## config.mk

```make
export PLATFORM = ihp-sg13g2
export DESIGN_NAME = mem_bus_arbiter
export DESIGN_NICKNAME = d
export VERILOG_FILES = /design/src/rtl/mem_bus_arbiter.sv
export SDC_FILE = /design/constraint.sdc
export NUM_CORES = 1
export LEC_CHECK = 0
export BUFFER_PORTS_ARGS = -buffer_cell sg13g2_buf_2
export CAP_MARGIN = 20
export CORE_UTILIZATION = 35
export CTS_CLUSTER_SIZE = 6
export DETAILED_ROUTE_END_ITERATION = 12
export PLACE_DENSITY = 0.83
export SYNTH_ARGS = -nofsm -noshare
export SYNTH_HDL_FRONTEND = slang
export SYNTH_SLANG_ARGS = --single-unit
```

## constraint.sdc

```tcl
create_clock -name clk -period 1.4 [get_ports clk]
set_input_delay 0.14 -clock clk [delete_from_list [all_inputs] [get_ports clk]]
set_output_delay 0.14 -clock clk [all_outputs]
set_load 0.02 [all_outputs]
```

## src/rtl/mem_bus_arbiter.sv

```systemverilog
// mem_bus_arbiter: round-robin arbiter sharing one single-port memory slave
// between an instruction-fetch master (m0) and a data master (m1). The granted
// master's request is forwarded combinationally and the slave response is
// routed back to it. A watchdog force-completes transfers that stall too long
// and keeps a saturating count of those events.
module mem_bus_arbiter #(
  parameter int AW      = 32,
  parameter int DW      = 32,
  parameter int TIMEOUT = 16
) (
  input  logic          clk,
  input  logic          rst,
  input  logic          m0_ss,
  input  logic          m0_ttype,
  input  logic [AW-1:0] m0_addr,
  input  logic [DW-1:0] m0_wdata,
  input  logic [1:0]    m0_tsize,
  output logic [DW-1:0] m0_rdata,
  output logic          m0_bdone,
  input  logic          m1_ss,
  input  logic          m1_ttype,
  input  logic [AW-1:0] m1_addr,
  input  logic [DW-1:0] m1_wdata,
  input  logic [1:0]    m1_tsize,
  output logic [DW-1:0] m1_rdata,
  output logic          m1_bdone,
  output logic          s_ss,
  output logic          s_ttype,
  output logic [AW-1:0] s_addr,
  output logic [DW-1:0] s_wdata,
  output logic [1:0]    s_tsize,
  input  logic [DW-1:0] s_rdata,
  input  logic          s_bdone,
  output logic          timeout_err,
  output logic [7:0]    err_count
);

  localparam int WW = $clog2(TIMEOUT) + 1;
  localparam logic [WW-1:0] WDOG_MAX = WW'(TIMEOUT - 1);

  typedef enum logic [1:0] {
    IDLE = 2'd0,
    GNT0 = 2'd1,
    GNT1 = 2'd2
  } state_t;

  state_t        state, state_nxt;
  logic          last, last_nxt;
  logic [WW-1:0] wdog, wdog_nxt;
  logic [7:0]    err_nxt;

  logic          in_gnt;
  logic          gnt_ss;
  logic          complete;
  logic          timeout;
  logic [1:0]    pick;   // {valid, master index}

  // Round-robin choice: a lone requester wins, a tie goes to the master not served last.
  function automatic logic [1:0] arb(input logic r0, input logic r1, input logic lst);
    logic [1:0] res;
    if (r0 && r1) begin
      res = {1'b1, ~lst};
    end else if (r0) begin
      res = 2'b10;
    end else if (r1) begin
      res = 2'b11;
    end else begin
      res = 2'b00;
    end
    return res;
  endfunction

  // Transfer status of the current grant; while granted, last always names the
  // granted master, so arb() with last gives the post-completion choice directly.
  always_comb begin
    in_gnt   = (state == GNT0) || (state == GNT1);
    gnt_ss   = (state == GNT0) ? m0_ss : ((state == GNT1) ? m1_ss : 1'b0);
    complete = in_gnt & gnt_ss & s_bdone;
    timeout  = in_gnt & gnt_ss & ~s_bdone & (wdog == WDOG_MAX);
    pick     = arb(m0_ss, m1_ss, last);
  end

  // State, round-robin pointer, watchdog and error counter registers.
  always_ff @(posedge clk) begin
    if (rst) begin
      state     <= IDLE;
      last      <= 1'b0;
      wdog      <= '0;
      err_count <= 8'd0;
    end else begin
      state     <= state_nxt;
      last      <= last_nxt;
      wdog      <= wdog_nxt;
      err_count <= err_nxt;
    end
  end

  // Next-state logic: grant, back-to-back handover, timeout and abort.
  always_comb begin
    state_nxt = state;
    last_nxt  = last;
    wdog_nxt  = wdog;
    err_nxt   = err_count;
    case (state)
      IDLE: begin
        if (pick[1]) begin
          state_nxt = pick[0] ? GNT1 : GNT0;
          last_nxt  = pick[0];
          wdog_nxt  = '0;
        end else begin
          state_nxt = IDLE;
        end
      end
      GNT0, GNT1: begin
        if (complete) begin
          wdog_nxt = '0;
          if (pick[1]) begin
            state_nxt = pick[0] ? GNT1 : GNT0;
            last_nxt  = pick[0];
          end else begin
            state_nxt = IDLE;
          end
        end else if (timeout) begin
          state_nxt = IDLE;
          wdog_nxt  = '0;
          if (err_count != 8'hFF) begin
            err_nxt = err_count + 8'd1;
          end else begin
            err_nxt = err_count;
          end
        end else if (!gnt_ss) begin
          state_nxt = IDLE;
          wdog_nxt  = '0;
        end else begin
          wdog_nxt = wdog + WW'(1);
        end
      end
      default: begin
        state_nxt = IDLE;
        wdog_nxt  = '0;
      end
    endcase
  end

  // Output routing; a timeout suppresses s_ss so a stalled write cannot commit.
  always_comb begin
    s_ss        = 1'b0;
    s_ttype     = 1'b0;
    s_addr      = '0;
    s_wdata     = '0;
    s_tsize     = 2'd0;
    m0_rdata    = '0;
    m0_bdone    = 1'b0;
    m1_rdata    = '0;
    m1_bdone    = 1'b0;
    timeout_err = timeout;
    case (state)
      GNT0: begin
        s_ss     = m0_ss & ~timeout;
        s_ttype  = m0_ttype;
        s_addr   = m0_addr;
        s_wdata  = m0_wdata;
        s_tsize  = m0_tsize;
        m0_rdata = timeout ? '0 : s_rdata;
        m0_bdone = (s_bdone & m0_ss) | timeout;
      end
      GNT1: begin
        s_ss     = m1_ss & ~timeout;
        s_ttype  = m1_ttype;
        s_addr   = m1_addr;
        s_wdata  = m1_wdata;
        s_tsize  = m1_tsize;
        m1_rdata = timeout ? '0 : s_rdata;
        m1_bdone = (s_bdone & m1_ss) | timeout;
      end
      default: begin
        s_ss = 1'b0;
      end
    endcase
  end

endmodule

```

# Word-level counts from Yosys, hierarchy flattened
# Cells that the tools add are included.
[classes]
addsub = 2
n_mux = 29
bitwise = 14
n_reduce_logical = 7
eq_ne = 7
[op_table]
columns = ["cell", "count"]
rows = [
  ["$pmux 32 s2", 2],
  ["$mux 32", 3],
  ["$mux 5", 4],
  ["$mux 2", 8],
  ["$pmux 5 s2", 1],
  ["$add 8x1->8 const B", 1],
  ["$and 1x1->1", 8],
  ["$ne 8x8->1 const B", 1],
  ["$pmux 2 s2", 2],
  ["$mux 1", 6],
  ["$pmux 1 s2", 3],
  ["$add 5x1->5 const B", 1],
  ["$eq 5x4->1 const B", 1],
  ["$ne 2x2->1 const B", 2],
  ["$ne 4x4->1 const B", 1],
  ["$not 1->1", 4],
  ["$reduce_and 4->1", 1],
  ["$eq 2x1->1 const B", 1],
  ["$eq 2x2->1 const B", 1],
  ["$logic_not 2->1", 1],
  ["$or 1x1->1", 2],
  ["$reduce_and 2->1", 1],
  ["$reduce_bool 2->1", 1],
  ["$reduce_or 2->1", 1],
  ["2 further kinds", 2],
]
[totals]
out_inout_bits = 143
elab_cells = 63
regBits = 16

# Logic depth before layout (Yosys ltp)
# Gate-level depths: netlist of run 1.
[logic_depth]
ltp_word = 9
ltp_mapped = 7

# Worst setup path after synthesis of run 1
# OpenSTA, ideal clock, no wires.
[synth_path]
path_type = "reg2reg"
startpoint = "reg state[0]"
endpoint = "reg err_count[3]"
synth_period_minus_slack_ns = 1.057
stages_incl_launch_ff = 7
path_buffers = 2
t_required_ns = 1.278
path_slack_ns = 0.343
arrival_time_ns = 0.935
path_cell_list = "dfrbpq_1 > buf_8 > nand3b_1 > and2_1 > buf_4 > nor4_1 > mux2_1"
[synth_between]
elab_chain_cells = 7
elab_cells_between_ends = 12
[synth_rtl]
columns = ["element", "line_no", "source"]
rows = [
  ["start, declared", "47", "state_t state, state_nxt;"],
  ["start signal, assigned", "91", "state <= state_nxt;"],
  ["$eq 2x2->1", "76, 77, 104", ""],
  ["$mux 1 (2 in series)", "77", "gnt_ss = (state == GNT0) ? m0_ss : ((state == GNT1) ? m1_ss : 1'b0);"],
  ["$and 1x1->1", "78, 79", ""],
  ["$and 1x1->1 (on tied branches)", "79, 78", ""],
  ["$and 1x1->1 or $not 1->1 (tied branches)", "n/a", ""],
  ["$reduce_and 4->1 (no line) *", "n/a", ""],
  ["end signal, assigned", "94", "err_count <= err_nxt;"],
  ["end, declared", "35", "output logic [7:0] err_count"],
]
# Mark *: on every way between the ends. The rest lies on a longest branch, timed or not.
# A chain may end at the register's enable or synchronous reset.

# Worst setup path after layout of run 1
[layout_path]
startpoint = "reg wdog[1]"
endpoint = "out m1_rdata[14]"
[layout_between]
elab_chain_cells = 4
[layout_rtl]
columns = ["element", "line_no", "source"]
rows = [
  ["start, declared", "49", "logic [WW-1:0] wdog, wdog_nxt;"],
  ["start signal, assigned", "93", "wdog <= wdog_nxt;"],
  ["$eq 5x4->1", "79", "timeout = in_gnt & gnt_ss & ~s_bdone & (wdog == WDOG_MAX);"],
  ["$and 1x1->1", "79", ""],
  ["$mux 32", "173", "m1_rdata = timeout ? '0 : s_rdata;"],
  ["$mux 32", "157", "case (state)"],
  ["end, declared", "25", "output logic [DW-1:0] m1_rdata,"],
]
# No other way between the ends.

==> results of run 1 <==
sequential cells by signal (all words and copies together) (netlist names):
name       cells
err_count      8
wdog           5
state          2
last           1
cell usage after synthesis (all sizes together):
cell type    number
inv              72
a22oi            67
and2             65
buf              26
dfrbpq           16
nor2             15
a21oi            10
nand3             9
nand2b            7
nor2b             7
nand2             6
nand3b            6
nor3              6
nor4              6
mux2              3
o21ai             3
xor2              3
a221oi            2
and3              2
nand4             2
or2               2
or3               2
or4               2
and4              1
dlygate4sd2       1
tiehi             1
xnor2             1
final cells by class:
type / instances / share of cell area (%)
clock buffers: 5 / 1.01
inverters: 72 / 5.48
multi-input cells: 227 / 32.3
flip-flops and latches: 16 / 11.1
tie cells: 16 / 1.62
repair buffers: 376 / 48.5
critical path, stage by stage, from the launching register on:
cell and delay (ns):
dfrbpq_2 0.21, nand3_1 0.14, nor3_2 0.15, buf_1 0.11, a21oi_2 0.08, buf_4 0.11
buf_8 0.08, and2_1 0.08, buf_2 0.10
repair_timing:
| item | CTS | global route |
|---|---|---|
| pin swaps | 4 | 6 |
| setup endpoints to repair | 86 | 86 |
| gates resized for setup | 6 | 17 |
| setup buffers | 12 | 10 |
per-stage QoR:
step	setup TNS (ns)	setup slack (ns)	cells
3_5_place_dp	0	0.0603	687
6_report	0	0.0222	712
5_1_grt	-1.10	-0.0475	712
2_1_floorplan	0	0.343	358
4_1_cts	0	0.000829	704
3_3_place_gp	0	0.116	687
power by group:
part / total (mW) / internal (mW) / switching [mW]
combinational: 0.839 / 0.393 / 0.446
clock: 0.230 / 0.131 / 0.0990
sequential: 0.638 / 0.631 / 0.00717
worst paths after layout:
kind	startpoint	end	slack, ns	cells after the start
max	wdog[1]	m1_rdata[14]	0.02	8
max reg2reg	wdog[1]	err_count[2]	0.09	9
min reg2reg	wdog[4]	wdog[4]	0.31	2
min	m0_ss	state[0]	0.20	3
logic make-up (layout without fill, tap and decap cells):
family	Yosys count	count (layout)	share of synthesized area, %
AND/OR/NAND/NOR	138	138	34.7
multiplexers	3	3	1.46
XOR/XNOR	4	4	1.56
buffers and inverters	99	453	17.2
AO/OA/AOI/OAI	82	82	23.8
other	1	16	0.195
flip-flops	16	16	21.1
per-layer routing:
| metal | up-vias | track usage, % | wire length (um) | part of all wire (%) |
|---|---|---|---|---|
| Metal3 | 208 | 22.3 | 9590 | 47 |
| Metal5 | - | 0 | 37 | 0.18 |
| Metal2 | 1709 | 31.2 | 9300 | 45 |
| Metal1 | 1875 | - | - | - |
| Metal4 | 4 | 1.68 | 1520 | 7.5 |
==> parameters.txt, run 1 <==
Parameter                              Value

Outcome
  Status ... complete, no violations

Drt
  Antenna violation net count after detailed routing ... 0
  Vias per cell ... 5.33
  1st-pass router iterations ... 5
  Vias post-DR ... 3796
  Routed wire length ... 20.4 mm
  Post-detailed-route wirelength per cell ... 28.7 um
  Iteration-0 DRC count of the detailed router ... 335
  DRC violations left ... 0

Timing
  Fmax achieved ... 726 MHz
  Max-fanout violation count ... 0
  Worst-case headroom to the max-slew limit ... 88.4%
  Final critical-path share of the clock period ... 98.4%
  Transition at the pin with the smallest max-transition slack ... 0.290 ns
  Setup repair after global routing missed its margin ... true
  Number of slew-limit violations in the final report ... 0
  Layout Skew ... 0.00638 ns
  Post-layout minimum cycle time ... 1.38 ns
  Final hold slack ... 0.201 ns
  Number of endpoints with negative hold slack in the final report ... 0
  Final count of negative-setup-slack endpoints ... 0

Die
  Die Footprint ... 19100 um2
  Taps Inserted ... 0
  Number of rows in the core area ... 26
  Std-Cell Core Area ... 10100 um2
  Width of the die ... 138 um
  Starting density of the core ... 36.9%
  I/O pin cnt ... 314
  Floorplan die height ... 138 um

GRT
  Wire length of the first global-routing pass ... 28.0 mm
  Number of antenna violations at the first check in global routing ... 0
  Overall track demand over capacity in global routing ... 13.5%
  Maximum number of pins on one net before global-route repair ... 9
  Vias in the first global route ... 3451
  Residual overflow from global routing ... 0

Yosys
  Mapped Cells ... 343
  Ranking of synthesized cells by area ... dfrbpq_1, a22oi_1, and2_1
  Number of warnings issued by yosys ... 1
  Part of the Yosys area used for sequential elements ... 21.1%
  Count of cell types in the netlist ... 34
  Synthesis-stage register bit count ... 16
  Yosys top cell by area ... dfrbpq_1
  Area of the mapped netlist ... 3720 um2
  Post-Syn Area per Cell ... 10.9 um2
  Area share of the leading cell type in the synthesized netlist ... 21.1%

Clocking
  CTS Sinks ... 16
  Number of buffers created by CTS ... 5
  Maximum level of the CTS H-tree ... 2
  Count of hold-fix buffers inserted at cts ... 0
  Root buf cell ... buf_4
  Clock tree buffer depth ... 2
  Latest clock arrival within the worst-skew pair ... 0.18 ns
  Clock slew seen by the registers of the worst setup and hold paths ... 0.03 ns
  TritonCTS clock tree ... done

Final layout
  Area added between synthesis and finish ... 92.2%
  Fin nets ... 885
  Number of filler cells placed in the layout ... 533
  Sequential cell area ... 793 um2
  Most common library cell in the layout ignoring fill and taps ... buf_2
  Fin util ... 70.9%
  Most frequent cells in the layout ... buf_2, inv_1, a22oi_1, and2_1, buf_1
  Diode count ... 0
  Layout Cell Area excl Fill ... 7150 um2
  Multi-input gate area in the final layout ... 2310 um2
  Share of final-layout standard cells stronger than drive strength 1 ... 49.2%

Pwr
  Peak supply drop ... 3.53 mV
  PwrDens ... 239 nW/um2
  Leakage power of the design ... 238 nW
  Overall power ... 1.71 mW

Worst setup path
  Worst EP arrival ... 1.24 ns
  Critical path start-end classification ... reg -> out
  Endpoint class of the critical path ... primary output
  Required @ worst endpoint ... 1.26 ns
  Critical-path maximum fanout ... 8
  Crit start category ... flop

Place
  GPL Wtd Cong ... 0.778
  Count of input and output buffers ... 313
  Post-DP Area ... 6850 um2
  Total half-perimeter wirelength after legalization and detailed placement ... 18.1 mm

Hold path
  Class of the most critical hold timing path ... in -> reg

Flow run
  Number of max-capacitance violations reported ... 0
Note: power is estimated with default switching activity, not from simulation.
==> run 2, diff against run 1 <==
Settings changed: ABC_AREA set to 1, CORE_UTILIZATION 35 to 36.
==> run 2 against run 1 <==
Net effect:
- sequential share of layout area shrank 0.94 points
- critical path type unchanged
- utilization increased by 1.5 points
- synthesized area rose by 8.3%
- sequential power about the same
- final area up 8.5%
- clock skew decreased by 0.0029 ns
==> parameters.txt, run 2 <==
Parameter                              Value

Timing
  Number of slew-limit violations in the final report ... 0
  Layout Skew ... 0.00352 ns
  Setup repair after global routing missed its margin ... true
  Final critical-path share of the clock period ... 98.5%
  Max-fanout violation count ... 0
  Final hold slack ... 0.106 ns
  Worst-case headroom to the max-slew limit ... 91.6%
  Final count of negative-setup-slack endpoints ... 0
  Transition at the pin with the smallest max-transition slack ... 0.211 ns
  Fmax achieved ... 725 MHz
  Post-layout minimum cycle time ... 1.38 ns
  Min setup slack post-route ... 0.0214 ns
  Number of endpoints with negative hold slack in the final report ... 0

GRT
  Vias in the first global route ... 3687
  Residual overflow from global routing ... 0
  Wire length of the first global-routing pass ... 28.3 mm
  Maximum number of pins on one net before global-route repair ... 9
  Number of antenna violations at the first check in global routing ... 0
  Overall track demand over capacity in global routing ... 13.0%

Pwr
  Leakage power of the design ... 246 nW
  Peak supply drop ... 3.76 mV
  PwrDens ... 229 nW/um2

Place
  Total instance count after detailed placement ... 790
  Post-DP Area ... 7140 um2
  Setup slack at placement ... 0.0189 ns
  GPL Wtd Cong ... 0.635
  Total half-perimeter wirelength after legalization and detailed placement ... 18.2 mm
  Count of input and output buffers ... 313

Clocking
  TritonCTS clock tree ... done
  Root buf cell ... buf_4
  Clock tree buffer depth ... 2
  Clock slew seen by the registers of the worst setup and hold paths ... 0.04 ns
  Latest clock arrival within the worst-skew pair ... 0.19 ns
  Maximum level of the CTS H-tree ... 2
  CTS Sinks ... 16
  Number of buffers created by CTS ... 5

Worst setup path
  Endpoint class of the critical path ... primary output
  Crit start category ... flop
  Critical-path cell list ... nand2_2 > nor2_2 > nand3_1 > buf_2 > nor2_2 > buf_8 > buf_16 > buf_8 > nor3_2 > buf_2
  Critical-path maximum fanout ... 5
  Reg2Reg Depth ... 14
  Worst EP arrival ... 1.24 ns
  Worst path slowest cell ... dfrbpq_2
  Critical path start-end classification ... reg -> out
  Required @ worst endpoint ... 1.26 ns
  Stage delay of the slowest cell on the critical path ... 0.20 ns

Drt
  Vias post-DR ... 4125
  Sum of routed wire segments on Metal2 ... 10.3 mm
  DRC violations left ... 0
  Metal4 wirelength from detailed routing ... 947 um
  Antenna violation net count after detailed routing ... 0
  Detailed-routed wire length on Metal3 ... 9.31 mm
  Vias per cell ... 5.07
  1st-pass router iterations ... 4
  Post-detailed-route wirelength per cell ... 25.4 um
  Routed wire length ... 20.6 mm
  Iteration-0 DRC count of the detailed router ... 341

Final layout
  Layout Cell Area excl Fill ... 7760 um2
  Fin util ... 72.3%
  Largest registers ... err_count (8), wdog (5), state (2)
  Flip-flop count of the largest register after layout ... 8
  Most common library cell in the layout ignoring fill and taps ... buf_2
  Post-layout instance count excluding filler cells ... 813
  Most flop-heavy register ... err_count
  Area added between synthesis and finish ... 92.5%
  Fin nets ... 986
  Most frequent cells in the layout ... buf_2, inv_1, nand2_1, o21ai_1, nor3_1
  Share of final-layout standard cells stronger than drive strength 1 ... 46.2%
  Diode count ... 0

Flow run
  Number of max-capacitance violations reported ... 0

Yosys
  Number of warnings issued by yosys ... 1
  Mapped Cells ... 441
  Most instantiated cells after synthesis ... inv_1, nand2_1, nor3_1, o21ai_1, buf_1
  Ranking of synthesized cells by area ... dfrbpq_1, inv_1, nand2_1
  Yosys top cell by area ... dfrbpq_1
  Part of the Yosys area used for sequential elements ... 19.4%
  Post-Syn Area per Cell ... 9.14 um2
  Most frequently used cell type in the post-synthesis netlist ... inv_1
  Area of the mapped netlist ... 4030 um2
  Area share of the leading cell type in the synthesized netlist ... 19.4%
  Count of cell types in the netlist ... 20
  Synthesis-stage register bit count ... 16
  Dominant register cell in the synthesized netlist ... dfrbpq_1

Hold path
  Hold path depth ... 2
  Class of the most critical hold timing path ... in -> reg

Outcome
  Status ... complete, no violations

Die
  Starting density of the core ... 37.6%
  Width of the die ... 141 um
  Die Footprint ... 19800 um2
  Number of rows in the core area ... 27
  Floorplan die height ... 141 um
  I/O pin cnt ... 314
  Taps Inserted ... 0
  Std-Cell Core Area ... 10700 um2
-- run 2: cell count changes after synthesis, sizes merged, moves of 6 or more --
cell,before,now
nand2,6,88
a22oi,67,0
o21ai,3,69
and2,65,0
nor3,6,69
inv,72,118
a21oi,10,18
nor4,6,0
-- run 2: path summary, 6_finish.rpt --
path | from | endpoint | slack, ns
setup / recovery | wdog[0] | m0_rdata[1] | 0.02
hold reg to reg | wdog[4] | wdog[4] | 0.28
setup reg to reg | wdog[0] | err_count[1] | 0.08
hold / removal | rst | state[0] | 0.11
-- run 2: layer usage --
metal,part of all wire [%],up-vias,track usage [%]
Metal5,0.22,-,0
Metal2,50,1847,32.8
Metal1,-,2104,-
Metal4,4.6,4,0
Metal3,45,170,20.5
-- run 2: timing repair --
action / CTS / global route
setup endpoints to repair: 86 / 130
endpoints found under the hold margin: 0 / 0
pin swaps: 3 / 9
setup buffers: 14 / 7
gates resized for setup: 18 / 56
hold buffers: 0 / 0
-- run 2: cell type report --
| type | count | area (um2) |
|---|---|---|
| Clock buffer | 5 | 72.6 |
| Fill cell | 566 | 2970 |
| Inverter | 118 | 651 |
| Multi-Input combinational cell | 276 | 2470 |
| Sequential cell | 16 | 787 |
| Tie cell | 16 | 116 |
| Timing Repair Buffer | 382 | 3660 |
-- run 2: kinds of logic after synthesis --
kind of cell    synth area share, %
simple gates                   37.4
buf+inv                        21.7
compound gates                 19.9
flops                          19.4
xor+xnor                       1.44
other cells                   0.180
-- run 2: through the flow --
stage          total power, mW  setup TNS, ns
2_1_floorplan             1.04              0
4_1_cts                   1.74              0
3_5_place_dp              1.49              0
5_1_grt                   1.87          -2.98
3_3_place_gp              1.47              0
6_report                  1.77              0
-- run 2: worst max-delay path, delay by kind of cell, from the launching register on --
kind,cells,cell delay (ns)
flip-flops,1,0.20
AND/OR/NAND/NOR,5,0.38
buffers and inverters,5,0.48
-- run 2: power by group --
| group | internal, mW | switching [mW] |
|---|---|---|
| sequential | 0.631 | 0.00428 |
| combinational | 0.385 | 0.516 |
| clock | 0.131 | 0.107 |
| total | 1.15 | 0.627 |
==> run 3, diff against run 2 <==
Settings changed: SETUP_SLACK_MARGIN set to 0.5.
==> run 3 against run 2 <==
Net effect:
- the flow now finishes with violations (negative setup slack)
- clock skew increased by 0.0086 ns
- combinational power increased by 35%
- clock-buffer cell count increased by 3
- clock power increased by 19%
- sequential cell count unchanged
- final area increased by 24%
- cell count increased by 4.6%
- global-route usage increased by 2.1 points
- hold slack improved by 0.018 ns
- worst setup slack got worse by 0.034 ns
- die area unchanged
==> parameters.txt, run 3 (synthesis results as in run 2) <==
Parameter                              Value

Outcome
  Status ... finished, violations left
  Violated checks ... negative setup slack

Worst setup path
  Worst EP arrival ... 1.27 ns
  Crit start category ... flop
  Critical path start-end classification ... reg -> out
  Setup slack, reg-to-reg ... 0.04 ns
  Critical-path maximum fanout ... 8
  Endpoint class of the critical path ... primary output
  Required @ worst endpoint ... 1.26 ns

Timing
  Worst-case headroom to the max-slew limit ... 93.6%
  Final count of negative-setup-slack endpoints ... 2
  Min setup slack post-route ... -0.0129 ns
  Number of slew-limit violations in the final report ... 0
  Layout Skew ... 0.0121 ns
  Post-layout minimum cycle time ... 1.41 ns
  Fmax achieved ... 708 MHz
  Setup repair after global routing missed its margin ... true
  Final critical-path share of the clock period ... 101%
  Number of endpoints with negative hold slack in the final report ... 0
  Max-fanout violation count ... 0
  Transition at the pin with the smallest max-transition slack ... 0.160 ns

Drt
  Routed wire length ... 27.8 mm
  Vias post-DR ... 5161
  Vias per cell ... 6.07
  Iteration-0 DRC count of the detailed router ... 710
  1st-pass router iterations ... 5
  Post-detailed-route wirelength per cell ... 32.7 um
  DRC violations left ... 0
  Antenna violation net count after detailed routing ... 0

Die
  Floorplan die height ... 141 um
  Die Footprint ... 19800 um2
  Number of rows in the core area ... 27
  Std-Cell Core Area ... 10700 um2
  I/O pin cnt ... 314
  Starting density of the core ... 37.6%
  Taps Inserted ... 0
  Width of the die ... 141 um

Place
  Total half-perimeter wirelength after legalization and detailed placement ... 19.2 mm
  Total instance count after detailed placement ... 791
  Count of input and output buffers ... 313
  GPL Wtd Cong ... 0.560

Clocking
  Count of hold-fix buffers inserted at cts ... 0
  CTS Sinks ... 16
  Maximum level of the CTS H-tree ... 2
  TritonCTS clock tree ... done
  Root buf cell ... buf_4
  Latest clock arrival within the worst-skew pair ... 0.20 ns
  Number of buffers created by CTS ... 5
  Clock slew seen by the registers of the worst setup and hold paths ... 0.05 ns
  Clock tree buffer depth ... 2

Pwr
  Int Power ... 1.36 mW
  PwrDens ... 223 nW/um2
  Leakage power of the design ... 205 nW
  Sequential power share ... 29.9%
  Peak supply drop ... 5.05 mV
  Power share of the clock group ... 13.3%
  Sw frac ... 36.5%
  Switching Power ... 0.781 mW
  Combinational share of power ... 56.9%

Flow run
  Number of max-capacitance violations reported ... 0

Final layout
  Most common library cell in the layout ignoring fill and taps ... buf_2
  Flip-flop count of the largest register after layout ... 8
  Fin nets ... 1020
  Share of final-layout standard cells stronger than drive strength 1 ... 58.8%
  Fin util ... 89.4%
  Post-layout instance count excluding filler cells ... 850
  Largest registers ... err_count (8), wdog (5), state (2)
  Diode count ... 0
  Most frequent cells in the layout ... buf_2, inv_1, o21ai_1, nor3_2, nand2_1
  Most flop-heavy register ... err_count
  Area added between synthesis and finish ... 138%

GRT
  Maximum number of pins on one net before global-route repair ... 9
  Wire length of the first global-routing pass ... 32.6 mm
  Vias in the first global route ... 3971
  Overall track demand over capacity in global routing ... 15.0%
  Number of antenna violations at the first check in global routing ... 0
  Residual overflow from global routing ... 0

Hold path
  Class of the most critical hold timing path ... in -> reg
==> run 3: cell types whose count changed in the layout (fill, tap and decap cells not counted), moves of 4 or more <==
| cell | delta |
|---|---|
| nor3_1 | -42 |
| nor3_2 | +42 |
| nand2_1 | -33 |
| nand2_2 | +33 |
| buf_16 | +24 |
| buf_8 | +10 |
| buf_1 | +7 |
| dfrbpq_1 | -6 |
| dfrbpq_2 | +6 |
| inv_1 | -5 |
| buf_2 | -4 |
==> run 3: repair_timing <==
action | in CTS | in global routing
endpoints found under the setup margin | 149 | 150
resized for setup | 137 | 97
pin swaps | 15 | 29
setup buffers | 32 | 19
==> run 3: area by class of cell <==
cell class	instances	area [um2]
Multi-Input combinational cell	276	2930
Tie cell	16	116
Inverter	118	675
Fill cell	306	1140
Timing Repair Buffer	416	4980
Sequential cell	16	798
Clock buffer	8	94.3
==> run 3: worst max-delay path, cell delays in order, from the launching register on <==
cell and delay, ns:
dfrbpq_2 0.21, nand2_2 0.09, nor2_2 0.08, nand3_1 0.13, nor2_2 0.11, buf_8 0.12, buf_16 0.09, buf_16 0.08
nor3_2 0.04, buf_2 0.12
==> run 3: layer usage <==
layer / global-route usage (%) / up-vias / wire [um]
Metal1: - / 2176 / -
Metal2: 42.1 / 2438 / 13500
Metal3: 20.6 / 527 / 10700
Metal5: 0 / - / 82
Metal4: 0.141 / 20 / 3530
==> run 3: worst paths after layout <==
| kind | depth (start not counted) | startpoint | end |
|---|---|---|---|
| max | 9 | wdog[0] | m0_rdata[25] |
| min | 2 | rst | state[1] |
| min reg2reg | 2 | wdog[4] | wdog[4] |
| max reg2reg | 14 | wdog[0] | wdog[4] |
==> run 3: per-stage QoR <==
stage / worst slack, ns / total power, mW / instance area (um2) / setup TNS, ns / hold WS (ns)
CTS: 0.0946 / 1.89 / 8700 / 0 / 0.112
global placement: 0.133 / 1.50 / 7340 / 0 / 0.273
detailed placement: 0.0662 / 1.52 / 7340 / 0 / 0.291
floorplan: 0.373 / 1.06 / 4410 / 0 / 0.254
global route: -0.0983 / 2.21 / 9590 / -4.07 / 0.129
finish: -0.0129 / 2.14 / 9590 / -0.0255 / 0.124
==> run 3: power groups by stage <==
| stage | registers [mW] | clock network (mW) | logic (mW) |
|---|---|---|---|
| 6_report | 0.638 | 0.284 | 1.22 |
| 4_1_cts | 0.637 | 0.274 | 0.982 |
| 3_5_place_dp | 0.643 | 0 | 0.872 |
| 2_1_floorplan | 0.641 | 0 | 0.423 |
| 3_3_place_gp | 0.642 | 0 | 0.854 |
| 5_1_grt | 0.638 | 0.305 | 1.27 |
